[src/rtl/uart_pkg.sv]
// Shared types for the parametrised UART transmitter: FSM state encoding and
// parity mode codes (parity is only used when UART_TX_PARITY_EN is defined).
package uart_pkg;

  typedef enum logic [2:0] {IDLE, START, DATA, PARITY, STOP} tx_state_t;

  localparam logic [1:0] PAR_NONE = 2'b00;
  localparam logic [1:0] PAR_EVEN = 2'b01;
  localparam logic [1:0] PAR_ODD  = 2'b10;

endpackage

[src/rtl/uart_tx_param_baud_gen.sv]
// Bit-period counter: counts 0..CLK_DIV-1 on sysclk and strobes bit_end on the
// last count; clear parks it at 0 so a frame starts on a full period.
module baud_gen #(
  parameter int CLK_DIV = 5208
) (
  input  logic sysclk,
  input  logic rst_n,
  input  logic clear,
  output logic bit_end
);

  localparam int CW = (CLK_DIV > 1) ? $clog2(CLK_DIV) : 1;
  localparam logic [CW-1:0] LAST = CW'(CLK_DIV - 1);

  logic [CW-1:0] cnt;

  always_ff @(posedge sysclk or negedge rst_n) begin
    if (!rst_n)                cnt <= '0;
    else if (clear || bit_end) cnt <= '0;
    else                       cnt <= cnt + CW'(1);
  end

  assign bit_end = (cnt == LAST);

endmodule

[src/rtl/uart_tx_param.sv]
// Parametrised UART transmitter with valid/ready holding register.
// Optional parity (parity_mode port, PARITY state) under UART_TX_PARITY_EN.
module uart_tx_param
  import uart_pkg::*;
#(
  parameter int CLK_DIV   = 5208,
  parameter int DATA_BITS = 8,
  parameter int STOP_BITS = 1
) (
  input  logic                 sysclk,
  input  logic                 rst_n,
  input  logic [DATA_BITS-1:0] tx_data,
  input  logic                 tx_valid,
  output logic                 tx_ready,
`ifdef UART_TX_PARITY_EN
  input  logic [1:0]           parity_mode,
`endif
  output logic                 txd,
  output logic                 busy
);

  localparam int BW = $clog2(DATA_BITS + 1);
  localparam logic [BW-1:0] DLAST = BW'(DATA_BITS - 1);
  localparam logic [BW-1:0] SLAST = BW'(STOP_BITS - 1);

  tx_state_t state, state_n;
  logic full, full_n, hs, load, bit_end, txd_n;
  logic [DATA_BITS-1:0] hold_data, shift_reg, shift_n;
  logic [BW-1:0] bit_cnt, bit_cnt_n;

  assign tx_ready = !full;
  assign hs       = tx_valid && !full;

  baud_gen #(.CLK_DIV(CLK_DIV)) u_baud (
    .sysclk (sysclk),
    .rst_n  (rst_n),
    .clear  (state == IDLE),
    .bit_end(bit_end)
  );

`ifdef UART_TX_PARITY_EN
  logic [1:0] hold_mode;
  logic       par_en, par_bit;

  // Mode and parity bit are frozen per frame at load, from the held entry.
  always_ff @(posedge sysclk or negedge rst_n) begin
    if (!rst_n) begin
      hold_mode <= PAR_NONE;
      par_en    <= 1'b0;
      par_bit   <= 1'b0;
    end else begin
      if (hs) hold_mode <= parity_mode;
      if (load) begin
        par_en  <= (hold_mode == PAR_EVEN) || (hold_mode == PAR_ODD);
        par_bit <= (^hold_data) ^ (hold_mode == PAR_ODD);
      end
    end
  end
`endif

  always_comb begin
    state_n   = state;
    shift_n   = shift_reg;
    bit_cnt_n = bit_cnt;
    load      = 1'b0;
    case (state)
      IDLE:  if (full) load = 1'b1;
      START: if (bit_end) state_n = DATA;
      DATA: if (bit_end) begin
        if (bit_cnt == DLAST) begin
          bit_cnt_n = '0;
`ifdef UART_TX_PARITY_EN
          state_n   = par_en ? PARITY : STOP;
`else
          state_n   = STOP;
`endif
        end else begin
          bit_cnt_n = bit_cnt + BW'(1);
          shift_n   = shift_reg >> 1;
        end
      end
      PARITY: if (bit_end) state_n = STOP;
      STOP: if (bit_end) begin
        if (bit_cnt == SLAST) begin
          bit_cnt_n = '0;
          if (full) load = 1'b1;
          else      state_n = IDLE;
        end else begin
          bit_cnt_n = bit_cnt + BW'(1);
        end
      end
      default: state_n = IDLE;
    endcase
    if (load) begin
      state_n   = START;
      shift_n   = hold_data;
      bit_cnt_n = '0;
    end

    full_n = full;
    if (load) full_n = 1'b0;
    if (hs)   full_n = 1'b1;

    // Line level follows the next state so txd leaves a flop with no input path.
    case (state_n)
      START:   txd_n = 1'b0;
      DATA:    txd_n = shift_n[0];
`ifdef UART_TX_PARITY_EN
      PARITY:  txd_n = par_bit;
`endif
      default: txd_n = 1'b1;
    endcase
  end

  always_ff @(posedge sysclk or negedge rst_n) begin
    if (!rst_n) begin
      state     <= IDLE;
      full      <= 1'b0;
      hold_data <= '0;
      shift_reg <= '0;
      bit_cnt   <= '0;
      txd       <= 1'b1;
      busy      <= 1'b0;
    end else begin
      state     <= state_n;
      full      <= full_n;
      shift_reg <= shift_n;
      bit_cnt   <= bit_cnt_n;
      txd       <= txd_n;
      busy      <= full_n || (state_n != IDLE);
      if (hs) hold_data <= tx_data;
    end
  end

endmodule

[config.mk]
export PLATFORM = ihp-sg13g2
export DESIGN_NAME = uart_tx_param
export DESIGN_NICKNAME = d
export VERILOG_FILES = /design/src/rtl/uart_pkg.sv /design/src/rtl/uart_tx_param_baud_gen.sv /design/src/rtl/uart_tx_param.sv
export SDC_FILE = /design/constraint.sdc
export NUM_CORES = 1
export LEC_CHECK = 0
export BUFFER_PORTS_ARGS = -buffer_cell sg13g2_buf_2
export CORE_MARGIN = 20
export CORE_UTILIZATION = 51
export DETAILED_ROUTE_END_ITERATION = 8
export GPL_TIMING_DRIVEN = 0
export HOLD_SLACK_MARGIN = 0.12
export PLACE_DENSITY = 0.76
export SLEW_MARGIN = 0
export SYNTH_ARGS = -nofsm -noshare
export SYNTH_HDL_FRONTEND = slang
export SYNTH_HIERARCHICAL = 1
export SYNTH_SLANG_ARGS = --single-unit
[constraint.sdc]
create_clock -name sysclk -period 3.5 [get_ports sysclk]
set_clock_uncertainty 0.2 [all_clocks]
set_input_delay 0.7 -clock sysclk [delete_from_list [all_inputs] [get_ports sysclk]]
set_output_delay 0.7 -clock sysclk [all_outputs]
set_load 0.1 [all_outputs]
==> run summary, run 1 <==
Leakage Power = 166 nW
CTS tree = done
Initial antenna violation count = 0
Mapped Area = 0.00338 sq mm
WL/cell = 23.3 um
Final Hold Fails = 0
Syn avg cell area = 18.2 sq um
Max-fanout violation count = 0
Horizontal die dimension = 121 um
RSZ-0062 raised after global routing = false
Drt first pass iters = 4
Final #Nets = 236
Die area = 0.0147 sq mm
Peak supply drop = 2.06 mV
CTS Buffer Depth = 2
Outcome = completed
Core Util, Final = 61.4%
GR Util Metal2 = 14.4%
Power share of the sequential group = 69.2%
Post-Syn Instances = 186
Max reg flops = 13
Pint = 959 uW
Sw Pwr = 241 uW
Slowest-stage cell, CP = dlygate4sd3_1
Crit path kind = flop to flop
Final Max Slew Viols = 0
Total gr overflow = 0
Register area share after synthesis = 56.6%
Number of DRC markers in iteration 0 = 86
Synth unique cells = 28
Gr usage total = 5.33%
Peak Freq = 0.366 GHz
Hold/Removal Path Class = flop to flop
Largest net degree at the start of global routing = 9
Most common cell after layout, fill and taps aside = dfrbpq_1
Routability cong. = 0.484
Worst Setup Start Kind = flop
Initial Util = 55.1%
Metal3 Use GR = 7.73%
Most frequent cells in the layout = dfrbpq_1, nor2_1, inv_1, buf_2, o21ai_1
Final non-filler cell total = 224
Via count = 1,445
Antenna diodes = 0
# DRC = 0
Final setup fails = 0
Worst skew pair latency = 230 ps
Clk slew on worst S/H paths = 40 ps
WP data arrival = 2640 ps
Crit path max-delay family = buffers and inverters
Io pins = 14
Most Crowded Layer GR = Metal2
Core area = 0.00613 sq mm
Worst path bufs/invs = 6
Pwr/cell area = 319 mW/mm^2
Worst Max-Slew Pin Slew = 311 ps
Synth area leader = dfrbpq_1
IO Port Bufs = 13
CP endpoint kind = flop
Worst-path cell chain = nand4_1 -> or4_1 -> nor2_1 -> buf_2 -> buf_1 -> nand3_1 -> a21oi_2 -> buf_1 -> buf_2 -> buf_1 -> nand2_1 -> o21ai_1 -> dlygate4sd3_1
Clk sinks = 39
H-tree depth = 3
Post-synth top area share = 56.6%
Vias per cell = 6.45
Placement Rows = 20
Number of global-route vias before repair = 1,438
Ys flop type = dfrbpq_1
Placed Cells = 211
Slowest stage delay, CP = 380 ps
Routed Antenna Nets = 0
YS warnings = 4
Fin crit share = 78.1%
Area contributors post-synth = dfrbpq_1, mux2_1, nor2_1, o21ai_1, xnor2_1
First-pass GRT wire length = 8.54 mm
CP Data Required Time = 3410 ps
Tap cells = 0
Dpl hpwl = 3.81 mm
Worst path most repeated cell = buf_1
Logic pwr share = 14.8%
Number of synthesized register bits = 39
CP Max Fanout = 8
Metal4 GRT Util = 0%
WL final = 5.21 mm
CTS Buf Count = 9
Worst rel slew slack = 87.6%
Die height = 121 um
Synth-to-layout area growth = 11.6%
Post-CTS setup buffers = 0
Syn_nets = 197
TNS Setup = 0 ps
Layout cell share with drive strength beyond 1 = 13.4%
Sw Share = 20.1%
Root Buffer = buf_4
Max-cap violations = 0
Clock power share = 15.9%
Tmin final = 2730 ps
[worst register-to-register path: cells and delay by family, from the launching register on]
family / cells / stage delay, ps
simple gates: 5 / 920
buf+inv: 6 / 1110
compound gates: 2 / 150
flops: 1 / 260
[cells in the mapped netlist (3+ instances only)]
cell type / count
dfrbpq_1: 39
nor2_1: 25
inv_1: 16
o21ai_1: 16
mux2_1: 10
xnor2_1: 10
nand3_1: 9
a22oi_1: 6
nor2b_1: 6
a21oi_1: 5
nand2b_1: 5
nand4_1: 5
nor3_1: 5
nand2_1: 4
xor2_1: 4
buf_2: 3
[final timing paths]
| kind | startpoint | endpoint | slack (ps) | cells after the start |
|---|---|---|---|---|
| worst min register to register | shift_reg[5]$_DFFE_PN0P_ | shift_reg[5]$_DFFE_PN0P_ | 120 | 2 |
| worst max-delay path | u_baud/cnt[0]$_DFF_PN0_ | shift_reg[7]$_DFFE_PN0P_ | 770 | 13 |
| worst max register to register | u_baud/cnt[0]$_DFF_PN0_ | shift_reg[7]$_DFFE_PN0P_ | 770 | 13 |
| max in group asynchronous | rst_n | u_baud/cnt[5]$_DFF_PN0_ | 1940 | 4 |
| worst min-delay path | shift_reg[5]$_DFFE_PN0P_ | shift_reg[5]$_DFFE_PN0P_ | 120 | 2 |
| min in group asynchronous | rst_n | u_baud/cnt[0]$_DFF_PN0_ | 590 | 2 |
[per-layer routing]
metal	part of all wire [%]	wire length, um
Metal2	55	2880
Metal3	42	2190
Metal4	2.7	140
Metal5	0	0
[power by group through the flow]
stage / registers, mW / logic (mW) / clock network, mW
2_1_floorplan: 0.818 / 0.126 / 0
3_3_place_gp: 0.832 / 0.150 / 0
3_5_place_dp: 0.838 / 0.164 / 0
4_1_cts: 0.831 / 0.179 / 0.196
5_1_grt: 0.841 / 0.196 / 0.213
6_report: 0.831 / 0.178 / 0.191
[logic make-up (layout without fill, tap and decap cells)]
logic type	count (synthesis)	count (layout)	share of synthesized area (%)
compound gates	28	28	8.00
xor+xnor	14	14	6.02
buf+inv	22	60	4.46
flops	39	39	56.6
mux	10	10	5.37
simple gates	73	73	19.6
[final cells by class]
cell class / instances / area (sq um)
clock inverters: 1 / 5.44
fillers: 323 / 2370
multi-input cells: 125 / 1320
inverters: 16 / 87.1
clock buffers: 9 / 131
plain buffers: 6 / 63.5
flip-flops and latches: 39 / 1910
repair buffers: 28 / 254
[what timing repair did]
action / in CTS / in global routing
hold buffers: 3 / 0
gates resized for setup: 0 / 0
hold endpoints to repair: 2 / 0
[per-stage QoR]
step	worst slack [ps]	hold slack, ps	power (mW)	area [sq um]
after floorplan	1730	62.1	0.944	3380
after global routing	578	135	1.25	3770
final	768	117	1.20	3770
after global placement	1510	72.0	0.981	3490
after detailed placement	1190	86.3	1.00	3580
after CTS	815	121	1.21	3770
(Power assumes the default switching activity.)
==> inputs of run 2 (changes only) <==
--- a/config.mk
+++ b/config.mk
@@ -11,7 +11,7 @@
 export DETAILED_ROUTE_END_ITERATION = 8
 export GPL_TIMING_DRIVEN = 0
 export HOLD_SLACK_MARGIN = 0.12
-export PLACE_DENSITY = 0.76
+export PLACE_DENSITY = 0.79
 export SLEW_MARGIN = 0
 export SYNTH_ARGS = -nofsm -noshare
 export SYNTH_HDL_FRONTEND = slang
==> constraint.sdc (replaced) <==
create_clock -name sysclk -period 2.3 [get_ports sysclk]
set_clock_uncertainty 0.2 [all_clocks]
set_input_delay 0.46 -clock sysclk [delete_from_list [all_inputs] [get_ports sysclk]]
set_output_delay 0.46 -clock sysclk [all_outputs]
set_load 0.1 [all_outputs]
==> run summary, run 2 (synthesized netlist as in run 1, its figures left out) <==
Clk sinks = 39 (unchanged)
Peak supply drop = 3.25 mV (+58%)
Top Metal Used = Metal4
Metal3 Wirelength = 2.09 mm (-4.7%)
CTS Buffer Depth = 2 (unchanged)
Tmin final = 2090 ps (-645 ps)
Final Instance Area = 0.00382 sq mm (+1.3%)
H-tree depth = 3 (unchanged)
Drt first pass iters = 4 (unchanged)
Peak Freq = 0.479 GHz (+31%)
Routability cong. = 0.500 (+3.3%)
Hold Slack = 112 ps (-5.31 ps)
CP Max Fanout = 8 (unchanged)
Leakage Power = 161 nW (-2.7%)
FILL cells = 323 (unchanged)
Worst Max-Slew Pin Slew = 243 ps (-68.0 ps)
Vias per cell = 5.91 (-8.3%)
Dpl hpwl = 3.65 mm (-4.1%)
Most common cell after layout, fill and taps aside = dfrbpq_1
Final setup fails = 0 (unchanged)
Largest net degree at the start of global routing = 9 (unchanged)
WL final = 4.87 mm (-6.6%)
Outcome = completed
Die height = 121 um (unchanged)
Pwr/cell area = 480 mW/mm^2 (+51%)
Synth-to-layout area growth = 13.0%
Hold/Removal Path Class = flop to flop
Number of DRC markers in iteration 0 = 53 (-38%)
Initial Util = 55.1% (unchanged)
CP Data Required Time = 2200 ps (-1210 ps)
WP data arrival = 1980 ps (-660 ps)
Io pins = 14 (unchanged)
First-pass GRT wire length = 8.29 mm (-3.0%)
Most frequent cells in the layout = dfrbpq_1, nor2_1, buf_2, inv_1, o21ai_1
Crit path max-delay family = simple AND/OR/NAND/NOR gates
Post-Place Cell Area = 0.00359 sq mm (+0.20%)
Via count = 1,348 (-6.7%)
Clk slew on worst S/H paths = 40 ps (about the same)
Slowest-stage cell, CP = dfrbpq_1
Total gr overflow = 0 (unchanged)
Die area = 0.0147 sq mm (unchanged)
Worst skew pair latency = 220 ps (about the same)
Initial antenna violation count = 0 (unchanged)
Placed Cells = 212 (+0.47%)
Layout cell share with drive strength beyond 1 = 13.6% (+0.20 points)
RSZ-0062 raised after global routing = false
Horizontal die dimension = 121 um (unchanged)
CTS Buf Count = 9 (unchanged)
Final #Nets = 240 (+1.7%)
# DRC = 0 (unchanged)
Worst path bufs/invs = 5 (-1)
Max reg flops = 13 (unchanged)
CP endpoint kind = flop
Final non-filler cell total = 228 (+1.8%)
Worst Slack Setup Final = 213 ps (-555 ps)
Max-cap violations = 0 (unchanged)
Worst slack at placement = -17.5 ps (-1210 ps)
Root Buffer = buf_4
Max-fanout violation count = 0 (unchanged)
Core area = 0.00613 sq mm (unchanged)
Routed Antenna Nets = 0 (unchanged)
CTS tree = done
Slowest stage delay, CP = 240 ps (-140 ps)
WL/cell = 21.4 um (-8.2%)
Metal2 WL = 2.68 mm (-6.8%)
Fin crit share = 90.7% (+13 points)
Worst Setup Start Kind = flop
Gr usage total = 5.18% (-0.16 points)
Placement Rows = 20 (unchanged)
Worst-path cell chain = nand4_1 -> or4_1 -> nor2_1 -> buf_2 -> buf_1 -> nand3_1 -> a21oi_2 -> buf_2 -> buf_2 -> buf_1 -> nand2_1 -> o21ai_1
IO Port Bufs = 13 (unchanged)
Final Hold Fails = 0 (unchanged)
Antenna diodes = 0 (unchanged)
Number of global-route vias before repair = 1,437 (-0.070%)
Crit path kind = flop to flop
Worst rel slew slack = 90.3% (+2.7 points)
Final Max Slew Viols = 0 (unchanged)
Worst path most repeated cell = buf_2
Tap cells = 0 (unchanged)
Metal4 wire length = 98 um (-30%)
## run 2: metrics by stage
stage          setup TNS (ps)  power, mW  utilization (%)
3_5_place_dp            -17.5       1.51             58.5
2_1_floorplan               0       1.44                -
6_report                    0       1.83             62.2
4_1_cts                     0       1.84             62.2
3_3_place_gp                0       1.49             57.0
5_1_grt                     0       1.91             62.2
## run 2: final timing paths
path                                               start                       end  slack [ps]  depth (start not counted)
worst max-delay path             u_baud/cnt[1]$_DFF_PN0_  shift_reg[7]$_DFFE_PN0P_         210                         12
worst min-delay path            shift_reg[4]$_DFFE_PN0P_  shift_reg[4]$_DFFE_PN0P_         110                          2
worst max register to register   u_baud/cnt[1]$_DFF_PN0_  shift_reg[7]$_DFFE_PN0P_         210                         12
worst min register to register  shift_reg[4]$_DFFE_PN0P_  shift_reg[4]$_DFFE_PN0P_         110                          2
max in group asynchronous                          rst_n   u_baud/cnt[7]$_DFF_PN0_         980                          4
min in group asynchronous                          rst_n   u_baud/cnt[0]$_DFF_PN0_         370                          2
## run 2: final cells by class
type	instances	area, sq um	share of cell area, %
buffer	6	63.5	1.66
clock buffer	9	131	3.42
clock inverter	1	5.44	0.143
inverter	16	87.1	2.28
multi-input combinational	125	1320	34.5
sequential	39	1910	50.1
timing repair buffer	32	303	7.94
## run 2: routing by layer
metal / track usage, % / vias up
Metal5: 0 / -
Metal4: 0 / 0
Metal3: 8.08 / 14
Metal2: 13.3 / 589
Metal1: - / 745
## run 2: worst register-to-register path, stage delays in order (launching register included)
cell and delay [ps]:
dfrbpq_1 240, nand4_1 170, or4_1 210, nor2_1 70, buf_2 90, buf_1 160
nand3_1 160, a21oi_2 120, buf_2 140, buf_2 110, buf_1 170, nand2_1 90
o21ai_1 40
## run 2: what timing repair did
action | in CTS | in global routing
resized for setup | 0 | 1
hold buffers | 5 | 0
hold endpoints to repair | 4 | 0
pin swaps | 1 | 0
setup buffers | 1 | 0
setup endpoints to repair | 4 | 4
## run 2: report_power, final
| group | internal, mW | total, mW | switching (mW) |
|---|---|---|---|
| Sequential | 1.17 | 1.26 | 0.0860 |
| Clock | 0.144 | 0.284 | 0.140 |
| Combinational | 0.167 | 0.292 | 0.124 |
| Total | 1.48 | 1.83 | 0.350 |
==> inputs of run 3 (changes only) <==
--- a/config.mk
+++ b/config.mk
@@ -8,6 +8,7 @@
 export BUFFER_PORTS_ARGS = -buffer_cell sg13g2_buf_2
 export CORE_MARGIN = 20
 export CORE_UTILIZATION = 51
+export CTS_CLUSTER_DIAMETER = 30
 export DETAILED_ROUTE_END_ITERATION = 8
 export GPL_TIMING_DRIVEN = 0
 export HOLD_SLACK_MARGIN = 0.12
==> constraint.sdc (replaced) <==
create_clock -name sysclk -period 1.89 [get_ports sysclk]
set_clock_uncertainty 0.2 [all_clocks]
set_input_delay 0.378 -clock sysclk [delete_from_list [all_inputs] [get_ports sysclk]]
set_output_delay 0.378 -clock sysclk [all_outputs]
set_load 0.005 [all_outputs]
==> run summary, run 3 (synthesized netlist as in run 1, its figures left out) <==
Outcome = completed
Gr usage total = 5.25% (+0.078 points)
Final setup fails = 0 (unchanged)
Largest net degree at the start of global routing = 9 (unchanged)
WL/cell = 21.3 um (-0.35%)
Max reg flops = 13 (unchanged)
Routed Antenna Nets = 0 (unchanged)
Max-cap violations = 0 (unchanged)
Antenna diodes = 0 (unchanged)
Peak Freq = 0.559 GHz (+17%)
Dpl hpwl = 3.65 mm (unchanged)
Layout cell share with drive strength beyond 1 = 16.7% (+3.1 points)
Tmin final = 1790 ps (-299 ps)
WP data arrival = 1690 ps (-290 ps)
Die height = 121 um (unchanged)
Clk slew on worst S/H paths = 40 ps (about the same)
Worst skew pair latency = 220 ps (about the same)
WL final = 5.24 mm (+7.5%)
Vias per cell = 5.81 (-1.7%)
Initial antenna violation count = 0 (unchanged)
Routability cong. = 0.500 (unchanged)
Worst Max-Slew Pin Slew = 249 ps (+5.64 ps)
Peak supply drop = 4.01 mV (+24%)
H-tree depth = 3 (unchanged)
Io pins = 14 (unchanged)
Tap cells = 0 (unchanged)
Crit path kind = flop to flop
Worst slack at placement = -428 ps (-410 ps)
CP Data Required Time = 1800 ps (-400 ps)
Worst Hold Launch = shift_reg[4]$_DFFE_PN0P_
CTS Buffer Depth = 2 (unchanged)
Core area = 0.00613 sq mm (unchanged)
Final Hold Fails = 0 (unchanged)
Setup slack, reg-to-reg = 100 ps (-110 ps)
Final non-filler cell total = 246 (+7.9%)
# DRC = 0 (unchanged)
Number of DRC markers in iteration 0 = 74 (+40%)
Max-fanout violation count = 0 (unchanged)
Root Buffer = buf_4
Leakage Power = 153 nW (-5.2%)
Number of global-route vias before repair = 1,449 (+0.84%)
Hold Slack = 117 ps (+4.57 ps)
Core Util, Final = 66.1% (+3.9 points)
Hold/Removal Path Class = flop to flop
Worst Slack Setup Final = 103 ps (-111 ps)
CTS Buf Count = 9 (unchanged)
IO Port Bufs = 13 (unchanged)
CP endpoint kind = flop
Placement Rows = 20 (unchanged)
Synth-to-layout area growth = 20.0%
First-pass GRT wire length = 8.42 mm (+1.6%)
CTS tree = done
Total gr overflow = 0 (unchanged)
Horizontal die dimension = 121 um (unchanged)
Hold depth = 2 (unchanged)
Fin crit share = 94.6% (+3.8 points)
Clk sinks = 39 (unchanged)
Final #Nets = 258 (+7.5%)
Most common cell after layout, fill and taps aside = dfrbpq_1
Worst Setup Start Kind = flop
Pwr/cell area = 557 mW/mm^2 (+16%)
Hold EP = shift_reg[4]$_DFFE_PN0P_
Drt first pass iters = 4 (unchanged)
Worst r2r path cells = 10 (-2)
RR Endpoint = shift_reg[0]$_DFF_PN0_
Via count = 1,430 (+6.1%)
Total Power = 2.26 mW (+23%)
Final Max Slew Viols = 0 (unchanged)
Placed Cells = 212 (unchanged)
Initial Util = 55.1% (unchanged)
Worst rel slew slack = 90.1% (-0.22 points)
FF-to-FF Start = u_baud/cnt[6]$_DFF_PN0_
Most frequent cells in the layout = dfrbpq_1, nor2_1, buf_1, buf_2, inv_1
CP Max Fanout = 8 (unchanged)
Die area = 0.0147 sq mm (unchanged)
[run 3: changes by cell type in the layout (fill, tap and decap cells not counted)]
cell           previous run  this run
buf_1                    14        24
buf_4                    11        12
buf_8                     0         3
dfrbpq_1                 39        35
dfrbpq_2                  0         4
dlygate4sd3_1             5         9
nor2_1                   25        24
nor2_2                    0         1
nor2b_1                   6         5
nor2b_2                   1         2
[run 3: repair_timing]
| item | in CTS | in global routing |
|---|---|---|
| setup endpoints to repair | 17 | 14 |
| setup buffers | 2 | 13 |
| gates resized for setup | 6 | 11 |
| hold endpoints to repair | 6 | 2 |
| hold buffers | 7 | 2 |
| pin swaps | 2 | 3 |
[run 3: metal layers]
layer   wire [um]  part of all wire [%]  track usage, %  vias to the layer above
Metal1          -                     -               -                      781
Metal2       2970                    57            13.6                      625
Metal3       2200                    42            8.08                       22
Metal4         63                   1.2               0                        2
Metal5         11                  0.21               0                        -
[run 3: per-stage QoR]
step / setup TNS (ps) / cell area, sq um
3_5_place_dp: -5160 / 3590
4_1_cts: 0 / 3860
6_report: 0 / 4050
2_1_floorplan: 0 / 3380
5_1_grt: -18.6 / 4050
3_3_place_gp: -1010 / 3490
[run 3: final cells by class]
cell class | count | area [sq um]
Fill cell | 302 | 2080
Sequential cell | 39 | 1920
Multi-Input combinational cell | 125 | 1320
Timing Repair Buffer | 50 | 526
Clock buffer | 9 | 131
Inverter | 16 | 87.1
Buffer | 6 | 63.5
Clock inverter | 1 | 5.44
[run 3: power by group]
part | internal [mW] | switching, mW
Combinational | 0.240 | 0.143
Sequential | 1.43 | 0.100
Clock | 0.176 | 0.169
[run 3: critical path: stages (launching register included)]
cell and delay [ps]:
dfrbpq_2 210, nand4_1 140, or4_1 260, nor2_2 60, buf_2 80, buf_4 110
nor2b_2 120, nor2b_2 140, buf_8 100, mux2_1 150, mux2_1 110
[run 3: worst max-delay path by stage]
stage | start | end | slack (ps) | cells after the start
floorplan | u_baud/cnt[0]$_DFF_PN0_ | shift_reg[0]$_DFF_PN0_ | 120 | 8
detailed placement | u_baud/cnt[0]$_DFF_PN0_ | shift_reg[7]$_DFFE_PN0P_ | -430 | 12
CTS | u_baud/cnt[2]$_DFF_PN0_ | shift_reg[7]$_DFFE_PN0P_ | 5 | 12
global route | u_baud/cnt[1]$_DFF_PN0_ | shift_reg[7]$_DFFE_PN0P_ | -10 | 12
finish | u_baud/cnt[6]$_DFF_PN0_ | shift_reg[0]$_DFF_PN0_ | 100 | 10
global placement | u_baud/cnt[0]$_DFF_PN0_ | shift_reg[0]$_DFF_PN0_ | -120 | 8
